<file path="src/rtl/feature_accumulator.sv">
// Feature accumulator: counts edge and curve events from asynchronous pins
// over one frame. At frame end it holds the saturated counts for the
// perceptron behind a valid/ready handshake.
//
// state | meaning
// ------+------------------------------------------------------------
// IDLE  | waiting for frame_start; outputs keep last loaded values
// ACCUM | frame open, counting feature events (busy=1)
// DONE  | result presented, feat_valid=1 until consumed by feat_ready

module feature_accumulator #(
  parameter int EDGE_W      = 3,
  parameter int CURVE_W     = 4,
  parameter int SYNC_STAGES = 2   // must be at least 2
) (
  input  logic               clk,
  input  logic               rst_n,
  input  logic               ena,
  input  logic               frame_start,
  input  logic               frame_end,
  input  logic               feat_stb,
  input  logic               feat_type,
  output logic [EDGE_W-1:0]  edges,
  output logic [CURVE_W-1:0] curves,
  output logic               feat_valid,
  input  logic               feat_ready,
  output logic               overflow,
  output logic               busy
);

  typedef enum logic [1:0] {
    IDLE  = 2'd0,
    ACCUM = 2'd1,
    DONE  = 2'd2
  } state_t;

  localparam int NPIN = 4;  // {type, stb, end, start}
  localparam logic [EDGE_W-1:0]  EDGE_MAX  = '1;
  localparam logic [CURVE_W-1:0] CURVE_MAX = '1;

  // synchronizer chains and history flops for the event pins
  logic [SYNC_STAGES-1:0][NPIN-1:0] sync_q, sync_d;
  logic [2:0]                       hist_q, hist_d;
  logic [NPIN-1:0]                  synced;
  logic [2:0]                       evt;
  logic                             start_evt, end_evt, stb_evt, type_bit;

  // FSM, frame counters and output registers
  state_t               state_q, state_d;
  logic [EDGE_W-1:0]    edge_cnt_q, edge_cnt_d, edge_nxt;
  logic [CURVE_W-1:0]   curve_cnt_q, curve_cnt_d, curve_nxt;
  logic                 frame_ovf_q, frame_ovf_d, frame_ovf_nxt;
  logic [EDGE_W-1:0]    edges_q, edges_d;
  logic [CURVE_W-1:0]   curves_q, curves_d;
  logic                 overflow_q, overflow_d;
  logic                 valid_q, valid_d;
  logic                 busy_q, busy_d;

  // Shift pins through the synchronizer; history tracks the synced level.
  always_comb begin
    sync_d[0] = {feat_type, feat_stb, frame_end, frame_start};
    for (int i = 1; i < SYNC_STAGES; i++) begin
      sync_d[i] = sync_q[i-1];
    end
    hist_d = sync_q[SYNC_STAGES-1][2:0];
  end

  // Synchronizer and history flops run independently of ena.
  always_ff @(posedge clk or negedge rst_n) begin
    if (!rst_n) begin
      sync_q <= '0;
      hist_q <= '0;
    end else begin
      sync_q <= sync_d;
      hist_q <= hist_d;
    end
  end

  assign synced    = sync_q[SYNC_STAGES-1];
  assign evt       = synced[2:0] & ~hist_q;
  assign start_evt = evt[0] & ena;
  assign end_evt   = evt[1] & ena;
  assign stb_evt   = evt[2] & ena;
  assign type_bit  = synced[3];

  // Saturating count update for a strobe in the current cycle.
  always_comb begin
    edge_nxt      = edge_cnt_q;
    curve_nxt     = curve_cnt_q;
    frame_ovf_nxt = frame_ovf_q;
    if (stb_evt) begin
      if (!type_bit) begin
        if (edge_cnt_q == EDGE_MAX) frame_ovf_nxt = 1'b1;
        else                        edge_nxt      = edge_cnt_q + EDGE_W'(1);
      end else begin
        if (curve_cnt_q == CURVE_MAX) frame_ovf_nxt = 1'b1;
        else                          curve_nxt     = curve_cnt_q + CURVE_W'(1);
      end
    end
  end

  // Next-state and output-register logic; ena=0 holds everything.
  always_comb begin
    state_d     = state_q;
    edge_cnt_d  = edge_cnt_q;
    curve_cnt_d = curve_cnt_q;
    frame_ovf_d = frame_ovf_q;
    edges_d     = edges_q;
    curves_d    = curves_q;
    overflow_d  = overflow_q;
    valid_d     = valid_q;
    if (ena) begin
      case (state_q)
        IDLE: begin
          if (start_evt) begin
            state_d     = ACCUM;
            edge_cnt_d  = '0;
            curve_cnt_d = '0;
            frame_ovf_d = 1'b0;
          end
        end
        ACCUM: begin
          // frame_end beats a simultaneous frame_start; a strobe in the
          // closing cycle is still included in the result.
          if (end_evt) begin
            edges_d     = edge_nxt;
            curves_d    = curve_nxt;
            overflow_d  = frame_ovf_nxt;
            valid_d     = 1'b1;
            state_d     = DONE;
          end else if (start_evt) begin
            edge_cnt_d  = '0;
            curve_cnt_d = '0;
            frame_ovf_d = 1'b0;
          end else begin
            edge_cnt_d  = edge_nxt;
            curve_cnt_d = curve_nxt;
            frame_ovf_d = frame_ovf_nxt;
          end
        end
        DONE: begin
          if (valid_q && feat_ready) begin
            valid_d = 1'b0;
            state_d = IDLE;
          end
        end
        default: begin
          state_d = IDLE;
          valid_d = 1'b0;
        end
      endcase
    end
    busy_d = (state_d == ACCUM);
  end

  // FSM and datapath registers.
  always_ff @(posedge clk or negedge rst_n) begin
    if (!rst_n) begin
      state_q     <= IDLE;
      edge_cnt_q  <= '0;
      curve_cnt_q <= '0;
      frame_ovf_q <= 1'b0;
      edges_q     <= '0;
      curves_q    <= '0;
      overflow_q  <= 1'b0;
      valid_q     <= 1'b0;
      busy_q      <= 1'b0;
    end else begin
      state_q     <= state_d;
      edge_cnt_q  <= edge_cnt_d;
      curve_cnt_q <= curve_cnt_d;
      frame_ovf_q <= frame_ovf_d;
      edges_q     <= edges_d;
      curves_q    <= curves_d;
      overflow_q  <= overflow_d;
      valid_q     <= valid_d;
      busy_q      <= busy_d;
    end
  end

  assign edges      = edges_q;
  assign curves     = curves_q;
  assign overflow   = overflow_q;
  assign feat_valid = valid_q;
  assign busy       = busy_q;

endmodule

</file>
<file path="config.mk">
export PLATFORM = asap7
export DESIGN_NAME = feature_accumulator
export DESIGN_NICKNAME = d
export VERILOG_FILES = /design/src/rtl/feature_accumulator.sv
export SDC_FILE = /design/constraint.sdc
export NUM_CORES = 1
export LEC_CHECK = 0
export ABC_CLOCK_PERIOD_IN_PS = 170
export BUFFER_PORTS_ARGS = -buffer_cell BUFx2_ASAP7_75t_R
export CAP_MARGIN = 10
export CORE_MARGIN = 1
export CORE_UTILIZATION = 47
export CORNER = BC
export CTS_CLUSTER_DIAMETER = 40
export CTS_CLUSTER_SIZE = 28
export DETAILED_ROUTE_END_ITERATION = 8
export PLACE_DENSITY_LB_ADDON = 0.1
export SETUP_SLACK_MARGIN = 20.0
export SLEW_MARGIN = 20
export SYNTH_ARGS = -nofsm -noshare
export SYNTH_HDL_FRONTEND = slang
export SYNTH_SLANG_ARGS = --single-unit
</file>
<file path="constraint.sdc">
# times in ps, capacitances in fF
create_clock -name clk -period 170 [get_ports clk]
set_input_delay 8.5 -clock clk [delete_from_list [all_inputs] [get_ports clk]]
set_output_delay 8.5 -clock clk [all_outputs]
set_load 2 [all_outputs]
</file>
==> results of run 1 <==
stage by stage:
step                      instances  utilization, %  area, um^2
after floorplan                 170               -        23.6
after global placement          241            57.8        26.6
after detailed placement        241            57.8        26.6
after CTS                       283            65.6        30.1
after global routing            287            66.5        30.5
final                           287            66.5        30.5
cells in the final DEF, fill, tap and decap left out, types with 5 or more instances in the layout:
cell type and n:
TIEHIx1 31, BUFx2 42, BUFx3 25, INVx1 23, OA21x2 7, DFFASRHQNx1 31, AND2x2 9, OR4x1 5
repair_timing:
item / 4_1_cts / 5_1_grt
pin swaps: 16 / 11
hold endpoints to repair: 37 / 0
resized for setup: 1 / 2
setup buffers: 15 / 4
hold buffers: 19 / 0
setup endpoints to repair: 17 / 18
routing by layer:
layer | vias to the layer above | share of wire, % | global-route usage [%]
M1 | 648 | - | -
M2 | 909 | 37 | 14.7
M3 | 62 | 54 | 15.0
M4 | 17 | 6.7 | 2.22
M5 | 0 | 2.2 | 2.38
M6 | 0 | 0 | 0
M7 | - | 0 | 0
worst max-delay path, cell delays in order (launching register included):
cell and delay [ps]:
DFFASRHQNx1 50, BUFx3 18, NOR2x1 10, AND4x1 27, AND4x1 23, OA22x2 17
layout make-up:
type                    instances  area (um^2)  area share [%]
tie cells                      31         1.36            4.44
flip-flops and latches         31         11.8            38.5
repair buffers                 62         4.96            16.2
inverters                      27         1.25            4.11
well taps                      50         1.46            4.77
clock buffers                   8        0.787            2.58
multi-input cells              78         8.98            29.4
where the power goes:
group          switching, W  leakage (nW)  internal [W]
clock             0.0000898         0.565     0.0000995
sequential        0.0000270          3.46      0.000268
combinational      0.000129          11.4      0.000134
state kept, by name (all words and copies together) (netlist names), 2 cells and up:
name / cells
hist_q: 3
edges: 3
state_q: 2
curves: 4
curve_cnt_q: 4
sync_d: 4
synced: 4
edge_cnt_q: 3
kinds of logic after synthesis:
family	share of synthesized area, %
compound gates	19.3
simple gates	20.1
flops	53.2
other cells	0.198
buf+inv	7.26
worst max path at each step:
stage	startpoint	end	slack [ps]	depth (start not counted)
finish	edge_cnt_q[0]	edge_cnt_q[2]	11	5
global route	edge_cnt_q[0]	edge_cnt_q[2]	10	5
CTS	state_q[0]	edge_cnt_q[2]	15	4
detailed placement	edge_cnt_q[1]	frame_ovf_q	9	4
global placement	edge_cnt_q[1]	frame_ovf_q	11	4
floorplan	edge_cnt_q[1]	frame_ovf_q	13	4
==> metrics.md, run 1 <==
| Metric | Value |
|---|---|
| Result of the run | finished clean |
| Global-route total usage across every layer | under 10% |
| Power Total | around 0.00075 W |
| Drt via density | roughly 5.7 |
| Worst slack, placed | roughly 9 ps |
| Layout fillers | 260 |
| Most area-hungry cell type in the Yosys netlist | DFFASRHQNx1 |
| Sequential cell area fraction in the yosys report | a little over half |
| Register-to-register setup slack | 11 ps |
| Ranking of synthesized cells by instance count | 31 x DFFASRHQNx1, 25 x INVx1, 9 x AND2x2 |
| Critical Setup Path Class | flip-flop to flip-flop |
| Reported leakage power | about 15 nW |
| Layout cell share with drive strength beyond 1 | between 40 and 50% |
| Setup slack of the critical path after layout | roughly 11 ps |
| Overall die area | between 70 and 80 um^2 |
| H-tree Lvls | 2 |
| Min Clock Period, post-route | approximately 160 ps |
| Worst hold-check path type | primary input to asynchronous set/reset pin |
| Wire length on M4 | around 28 um |
| Final sum of negative setup slack | 0 ps |
| Critical path peak fanout | 3 |
| Drt drc | 0 |
| Primary FF master, synth | DFFASRHQNx1 |
| Fraction of registers with async set or reset after synthesis | 100% |
| First-pass iteration count of the detailed router | 2 |
| RSZ-0062 raised after global routing | true |
| Most common cell in the synthesized netlist | DFFASRHQNx1 |
| Post-Syn Area | 22.1 um^2 |
| CTS buffer count | 5 |
| Largest net degree at the start of global routing | 25 |
| Destination of the worst register-to-register timing path | edge_cnt_q[2] |
| Data arrival, critical path | 182 ps |
| Max-slew headroom | approximately three quarters |
| Row cnt | 25 |
| Area growth from synthesis to layout | 38.2% |
| Starting utilization of the core area | about half |
| Synthesized netlist cell count | between 100 and 150 |
| Detailed Place HPWL | between 200 and 300 um |
| Mean instance size in the synthesized netlist | between 0.15 and 0.2 um^2 |
| Power density over the cells | ~24000 nW/um^2 |
| Number of setup violations in the final report | 0 |
| Via count of the first global-routing pass | 1576 |
| Clock latency reported for the late side of the worst-skew pair | 36 ps |
| Number of violations of the max-capacitance limit | 0 |
| Clock root buffer master | BUFx2 |
| NumNets Final | about 240 |
| Antenna cell count | 0 |
| Share of the synthesized area in the top cell type | 53.2% |
| Io pins | 18 |
| Global route overflow | 0 |
| Largest clock skew in the final design | 2.61 ps |
| Startpoint of the worst register-to-register path | edge_cnt_q[0] |
| Final Hold Violating Endpoints | 0 |
| Startpoint type of the worst setup path | flip-flop |
| Detailed router's first-iteration violation count | 36 |
| Count of yosys warnings during synthesis | 1 |
| Number of cells traversed by the worst register-to-register path | 5 |
| Register clock-pin slew on the reported worst setup and hold paths | between 20 and 25 ps |
| Fin. max-slew vios | 0 |
| Most area-consuming cells after synthesis | DFFASRHQNx1 53%, INVx1 4.9%, AND2x2 3.6% |
| Crit share post-route | between 90% and 100% |
| Distinct cells, synth | 33 |
| Worst hold slack | ~1.8 ps |
| Clock sink count | 31 |
| Clock tree from TritonCTS | done |
| M2 layer wirelength in the final routing | ~150 um |
| Worst-margin pin slew | roughly 77 ps |
| Overall routed net length | between 400 and 500 um |
| Post-synthesis sequential element count | 31 |
| Post-DR wirelength/cell | roughly 1.4 um |
| Final weighted congestion of routability-driven global placement | slightly above 0.5 |
| Area inside the core boundary | approximately 46 um^2 |
| Remaining antenna violation count | 0 |
| Max Fclk | 6310 MHz |
| Required time of the worst setup path | about 190 ps |
| Category of the worst setup path capture point | flip-flop |
| Maximum resistive drop on vdd | roughly 4500 uV |
| Clock Tree Buf Depth | 2 |
| Number of vias after detailed routing | approximately 1600 |
| Port-buffer cells | 17 |
| M3 routed wirelength | between 200 and 250 um |
| Wire length of the first global-routing pass | 681 um |
| Horiz. Die Dim | approximately 8.9 um |
| Die height | 8.86 um |
Note: power is estimated with default switching activity, not from simulation.
==> run 2: changes to the inputs <==
REMOVE_ABC_BUFFERS = 1   (was default)
==> metrics.md, run 2 (synthesis results as in run 1) <==
| Metric | Value |
|---|---|
| Io pins | 18 (unchanged) |
| Final weighted congestion of routability-driven global placement | 0.502 (was 0.507) |
| Power Total | 0.000751 W (was 0.000748 W) |
| Global-route total usage across every layer | 6.93% (was 7.07%) |
| Number of vias after detailed routing | 1657 (was 1636) |
| Clock root buffer master | BUFx2 (unchanged) |
| Area inside the core boundary | 45.9 um^2 (unchanged) |
| Number of cells traversed by the worst register-to-register path | 4 (was 5) |
| Fin. max-slew vios | 0 (unchanged) |
| Startpoint type of the worst setup path | flip-flop (unchanged) |
| Power density over the cells | 25000 nW/um^2 (was 24500 nW/um^2) |
| Area growth from synthesis to layout | 35.8% (was 38.2%) |
| Clock sink count | 31 (unchanged) |
| Worst hold-check path type | primary input to asynchronous set/reset pin (unchanged) |
| M2 layer wirelength in the final routing | 152 um (was 153 um) |
| Final Util | 65.3% (was 66.5%) |
| Required time of the worst setup path | 196 ps (was 194 ps) |
| Most frequent standard cell in the layout excluding fill and tap cells | BUFx2 (unchanged) |
| Via count of the first global-routing pass | 1546 (was 1576) |
| Critical path peak fanout | 7 (was 3) |
| Crit share post-route | 90.8% (was 93.3%) |
| RSZ-0062 raised after global routing | true (unchanged) |
| Layout fillers | 225 (was 260) |
| Overall routed net length | 421 um (was 416 um) |
| First-pass iteration count of the detailed router | 3 (was 2) |
| Area after detailed placement | 26.6 um^2 (about the same) |
| Post-DR wirelength/cell | 1.49 um (was 1.45 um) |
| Overall die area | 78.4 um^2 (unchanged) |
| Reported leakage power | 15.0 nW (was 15.4 nW) |
| Maximum resistive drop on vdd | 4310 uV (was 4530 uV) |
| Row cnt | 25 (unchanged) |
| Clock tree from TritonCTS | done (unchanged) |
| Port-buffer cells | 17 (unchanged) |
| Global route overflow | 0 (unchanged) |
| Largest clock skew in the final design | 3.06 ps (was 2.61 ps) |
| Detailed Place HPWL | 285 um (was 290 um) |
| Number of violations of the max-capacitance limit | 0 (unchanged) |
| M3 routed wirelength | 218 um (was 224 um) |
| Starting utilization of the core area | 48.1% (unchanged) |
| Min Clock Period, post-route | 154 ps (was 159 ps) |
| CTS buffer count | 5 (unchanged) |
| Non-filler cells, final | 282 (was 287) |
| Data arrival, critical path | 180 ps (was 182 ps) |
| Result of the run | finished clean (unchanged) |
| NumNets Final | 239 (was 244) |
| Count of placed standard cells including taps | 244 (was 241) |
| Remaining antenna violation count | 0 (unchanged) |
| Detailed router's first-iteration violation count | 52 (was 36) |
| Most frequent cells in the layout | 42 x BUFx2, 31 x DFFASRHQNx1, 31 x TIEHIx1 (unchanged) |
| Register clock-pin slew on the reported worst setup and hold paths | 21 ps (about the same) |
| Sequential cell area in the final layout | 11.8 um^2 (unchanged) |
| Layout cell share with drive strength beyond 1 | 44.4% (was 46.4%) |
| Final Hold Violating Endpoints | 0 (unchanged) |
| Max Fclk | 6480 MHz (was 6310 MHz) |
| Largest net degree at the start of global routing | 25 (unchanged) |
| Antenna cell count | 0 (unchanged) |
| Wire length of the first global-routing pass | 676 um (was 681 um) |
| Category of the worst setup path capture point | flip-flop (unchanged) |
| Horiz. Die Dim | 8.86 um (unchanged) |
| Clock Tree Buf Depth | 2 (unchanged) |
| Drt drc | 0 (unchanged) |
| Worst-margin pin slew | 77.6 ps (was 76.6 ps) |
| Startpoint of the worst register-to-register path | synced[2] (was edge_cnt_q[0]) |
| Drt via density | 5.88 (was 5.70) |
| Uppermost routed layer | M5 (unchanged) |
| Number of setup violations in the final report | 0 (unchanged) |
| Critical path launch point | synced[2] (was edge_cnt_q[0]) |
| Wire length on M4 | 33 um (was 28 um) |
| H-tree Lvls | 2 (unchanged) |
| Final sum of negative setup slack | 0 ps (unchanged) |
| Die height | 8.86 um (unchanged) |
| Clock latency reported for the late side of the worst-skew pair | 37 ps (was 36 ps) |
| Fin area | 30.0 um^2 (was 30.5 um^2) |
| Max-slew headroom | 75.7% (was 76.1%) |
| Critical Setup Path Class | flip-flop to flip-flop (unchanged) |
| Footprint of the multi-input gates | 9.04 um^2 (was 8.98 um^2) |
[run 2: changes by cell type in the layout (fill, tap and decap cells not counted), sizes merged]
cell,previous run,this run
OR4,6,7
BUF,70,64
[run 2: stage by stage]
step / hold WS, ps / worst slack [ps]
after floorplan: -8.40 / 9.49
after global placement: 9.55 / 12.4
after detailed placement: 9.61 / 11.7
after CTS: 0.835 / 15.7
after global routing: 0.439 / 12.4
final: 1.43 / 15.7
[run 2: power breakdown]
| group | internal, W | switching (W) | total, W |
|---|---|---|---|
| combinational | 0.000135 | 0.000131 | 0.000266 |
| clock | 0.0000995 | 0.0000911 | 0.000191 |
| sequential | 0.000268 | 0.0000264 | 0.000295 |
[run 2: area by class of cell]
| type | count | area share (%) |
|---|---|---|
| sequential | 31 | 39.2 |
| tap | 50 | 4.86 |
| tie | 31 | 4.52 |
| timing repair buffer | 56 | 14.6 |
| inverter | 27 | 4.13 |
| clock buffer | 8 | 2.62 |
| multi-input combinational | 79 | 30.1 |
[run 2: path summary, 6_finish.rpt]
| check | slack [ps] | to |
|---|---|---|
| worst min register to register | 31 | synced[0] |
| worst max-delay path | 16 | edge_cnt_q[2] |
| max in group asynchronous | 110 | synced[1] |
| worst min-delay path | 1 | edge_cnt_q[1] |
| worst max register to register | 16 | edge_cnt_q[2] |
| min in group clk | 4 | sync_d[7] |
[run 2: critical path, cell delays in order (launching register included)]
cell and delay (ps):
DFFASRHQNx1 60, INVx2 16, AND4x1 27, AND4x1 22, OA22x2 16
[run 2: repair_timing]
| action | 4_1_cts | 5_1_grt |
|---|---|---|
| setup buffers | 5 | 5 |
| cloned | 0 | 1 |
| hold buffers | 19 | 0 |
| resized for setup | 3 | 5 |
| endpoints found under the hold margin | 37 | 0 |
| pin swaps | 12 | 5 |
| endpoints found under the setup margin | 15 | 18 |
[run 2: routing by layer]
metal,vias to the layer above,global-route usage (%)
M7,-,0
M6,0,0
M5,0,3.05
M4,19,2.48
M3,85,14.3
M2,912,14.0
M1,641,-
==> run 3: changes to the inputs <==
==> constraint.sdc (replaced) <==
# times in ps, capacitances in fF
create_clock -name clk -period 170 [get_ports clk]
set_input_delay 34 -clock clk [delete_from_list [all_inputs] [get_ports clk]]
set_output_delay 34 -clock clk [all_outputs]
set_load 2 [all_outputs]
==> metrics.md, run 3 (synthesis results as in run 1) <==
| Metric | Value |
|---|---|
| Post-DR wirelength/cell | 1.59 um (was 1.49 um) |
| Register clock-pin slew on the reported worst setup and hold paths | 20 ps (was 21 ps) |
| Starting utilization of the core area | 48.1% (unchanged) |
| Most frequent cells in the layout | 31 x DFFASRHQNx1, 31 x TIEHIx1, 27 x BUFx2 (was 42 x BUFx2, 31 x DFFASRHQNx1, 31 x TIEHIx1) |
| Largest clock skew in the final design | 2.75 ps (was 3.06 ps) |
| Reported leakage power | 15.0 nW (about the same) |
| Critical path launch point | state_q[0] (was synced[2]) |
| CTS buffer count | 5 (unchanged) |
| Max Fclk | 6480 MHz (about the same) |
| Number of vias after detailed routing | 1633 (was 1657) |
| Largest net degree at the start of global routing | 32 (was 25) |
| Max-slew headroom | 68.3% (was 75.7%) |
| Overall die area | 78.4 um^2 (unchanged) |
| Clock latency reported for the late side of the worst-skew pair | 36 ps (was 37 ps) |
| Critical Setup Path Class | flip-flop to flip-flop (unchanged) |
| Min Clock Period, post-route | 154 ps (about the same) |
| Data arrival, critical path | 177 ps (was 180 ps) |
| Worst-margin pin slew | 102 ps (was 77.6 ps) |
| RSZ-0062 raised after global routing | true (unchanged) |
| Buffering stage count on the worst path with inverters included | 1 (unchanged) |
| Final sum of negative setup slack | 0 ps (unchanged) |
| Result of the run | finished clean (unchanged) |
| Clock root buffer master | BUFx2 (unchanged) |
| Clock sink count | 31 (unchanged) |
| Global route overflow | 0 (unchanged) |
| Area growth from synthesis to layout | 34.8% (was 35.8%) |
| Startpoint type of the worst setup path | flip-flop (unchanged) |
| Category of the worst setup path capture point | flip-flop (unchanged) |
| Crit-path max cell delay | 55 ps (was 60 ps) |
| Number of violations of the max-capacitance limit | 0 (unchanged) |
| Clock tree from TritonCTS | done (unchanged) |
| CP delay by family, top | flip-flops (unchanged) |
| Die height | 8.86 um (unchanged) |
| Detailed router's first-iteration violation count | 50 (was 52) |
| Wire length of the first global-routing pass | 672 um (was 676 um) |
| Required time of the worst setup path | 193 ps (was 196 ps) |
| Detailed Place HPWL | 301 um (was 285 um) |
| Number of setup violations in the final report | 0 (unchanged) |
| Final Hold Violating Endpoints | 0 (unchanged) |
| Io pins | 18 (unchanged) |
| H-tree Lvls | 2 (unchanged) |
| NumNets Final | 231 (was 239) |
| Global-route total usage across every layer | 6.93% (about the same) |
| Final weighted congestion of routability-driven global placement | 0.520 (was 0.502) |
| Area inside the core boundary | 45.9 um^2 (unchanged) |
| Drt via density | 5.96 (was 5.88) |
| Antenna cell count | 0 (unchanged) |
| Via count of the first global-routing pass | 1537 (was 1546) |
| Fin. max-slew vios | 0 (unchanged) |
| Maximum resistive drop on vdd | 5230 uV (was 4310 uV) |
| Port-buffer cells | 17 (unchanged) |
| Clock Tree Buf Depth | 2 (unchanged) |
| Hold path start | frame_end |
| Horiz. Die Dim | 8.86 um (unchanged) |
| Remaining antenna violation count | 0 (unchanged) |
| Overall routed net length | 435 um (was 421 um) |
| First-pass iteration count of the detailed router | 2 (was 3) |
| Crit path cell chain | BUFx3 > AO211x2 > OR3x2 > OAI22x1 (was INVx2 > AND4x1 > AND4x1 > OA22x2) |
| Startpoint of the worst register-to-register path | state_q[0] (was synced[2]) |
| Critical path peak fanout | 4 (was 7) |
| Layout cell share with drive strength beyond 1 | 43.3% (was 44.4%) |
| Layout fillers | 257 (was 225) |
| Slowest stage cell, crit path | DFFASRHQNx1 (unchanged) |
| Register-to-register setup slack | 16 ps (about the same) |
| Worst hold-check path type | primary input to flip-flop (was primary input to asynchronous set/reset pin) |
| Drt drc | 0 (unchanged) |
| Crit share post-route | 90.7% (was 90.8%) |
| Final Util | 64.9% (was 65.3%) |
| Power density over the cells | 25100 nW/um^2 (was 25000 nW/um^2) |
| Row cnt | 25 (unchanged) |
==> run 3: area by class of cell <==
cell class,count,area [um^2],area share (%)
flip-flops and latches,31,11.8,39.4
inverters,27,1.25,4.21
multi-input cells,79,9.16,30.7
clock buffers,8,0.744,2.50
tie cells,31,1.36,4.55
well taps,50,1.46,4.89
repair buffers,48,4.08,13.7
==> run 3: path summary, 6_finish.rpt <==
kind,to,depth (start not counted)
hold / removal,sync_d[5],2
setup / recovery,frame_ovf_q,4
setup reg to reg,frame_ovf_q,4
max in group asynchronous,state_q[1],1
hold reg to reg,synced[3],1
min in group asynchronous,curves[2],1
==> run 3: power breakdown <==
group          total (W)  switching (W)  internal, W
logic           0.000269       0.000133     0.000135
registers       0.000295      0.0000265     0.000268
clock network   0.000184      0.0000904    0.0000939
total           0.000748       0.000250     0.000497
==> run 3: metal layers <==
layer	routed length, um	track usage, %	up-vias
M1	-	-	625
M2	153	13.3	915
M3	232	15.1	73
M4	32	2.54	20
M5	16	2.71	0
M6	0	0	0
M7	0	0	-
==> run 3: stage by stage <==
| step | power (W) | std cells | instance area, um^2 | hold slack (ps) | setup WS (ps) |
|---|---|---|---|---|---|
| after floorplan | 0.000457 | 167 | 23.0 | 17.1 | 9.49 |
| after global placement | 0.000533 | 245 | 26.8 | 31.0 | 6.43 |
| after detailed placement | 0.000535 | 245 | 26.8 | 31.2 | 2.63 |
| after CTS | 0.000737 | 267 | 29.0 | 4.99 | 16.8 |
| after global routing | 0.000772 | 274 | 29.8 | 4.19 | 12.7 |
| final | 0.000748 | 274 | 29.8 | 6.11 | 15.8 |
==> run 3: what timing repair did <==
action,in CTS,in global routing
endpoints found under the hold margin,4,0
setup buffers,10,6
cloned,0,1
hold buffers,4,0
gates resized for setup,6,5
pin swaps,8,13
endpoints found under the setup margin,17,18
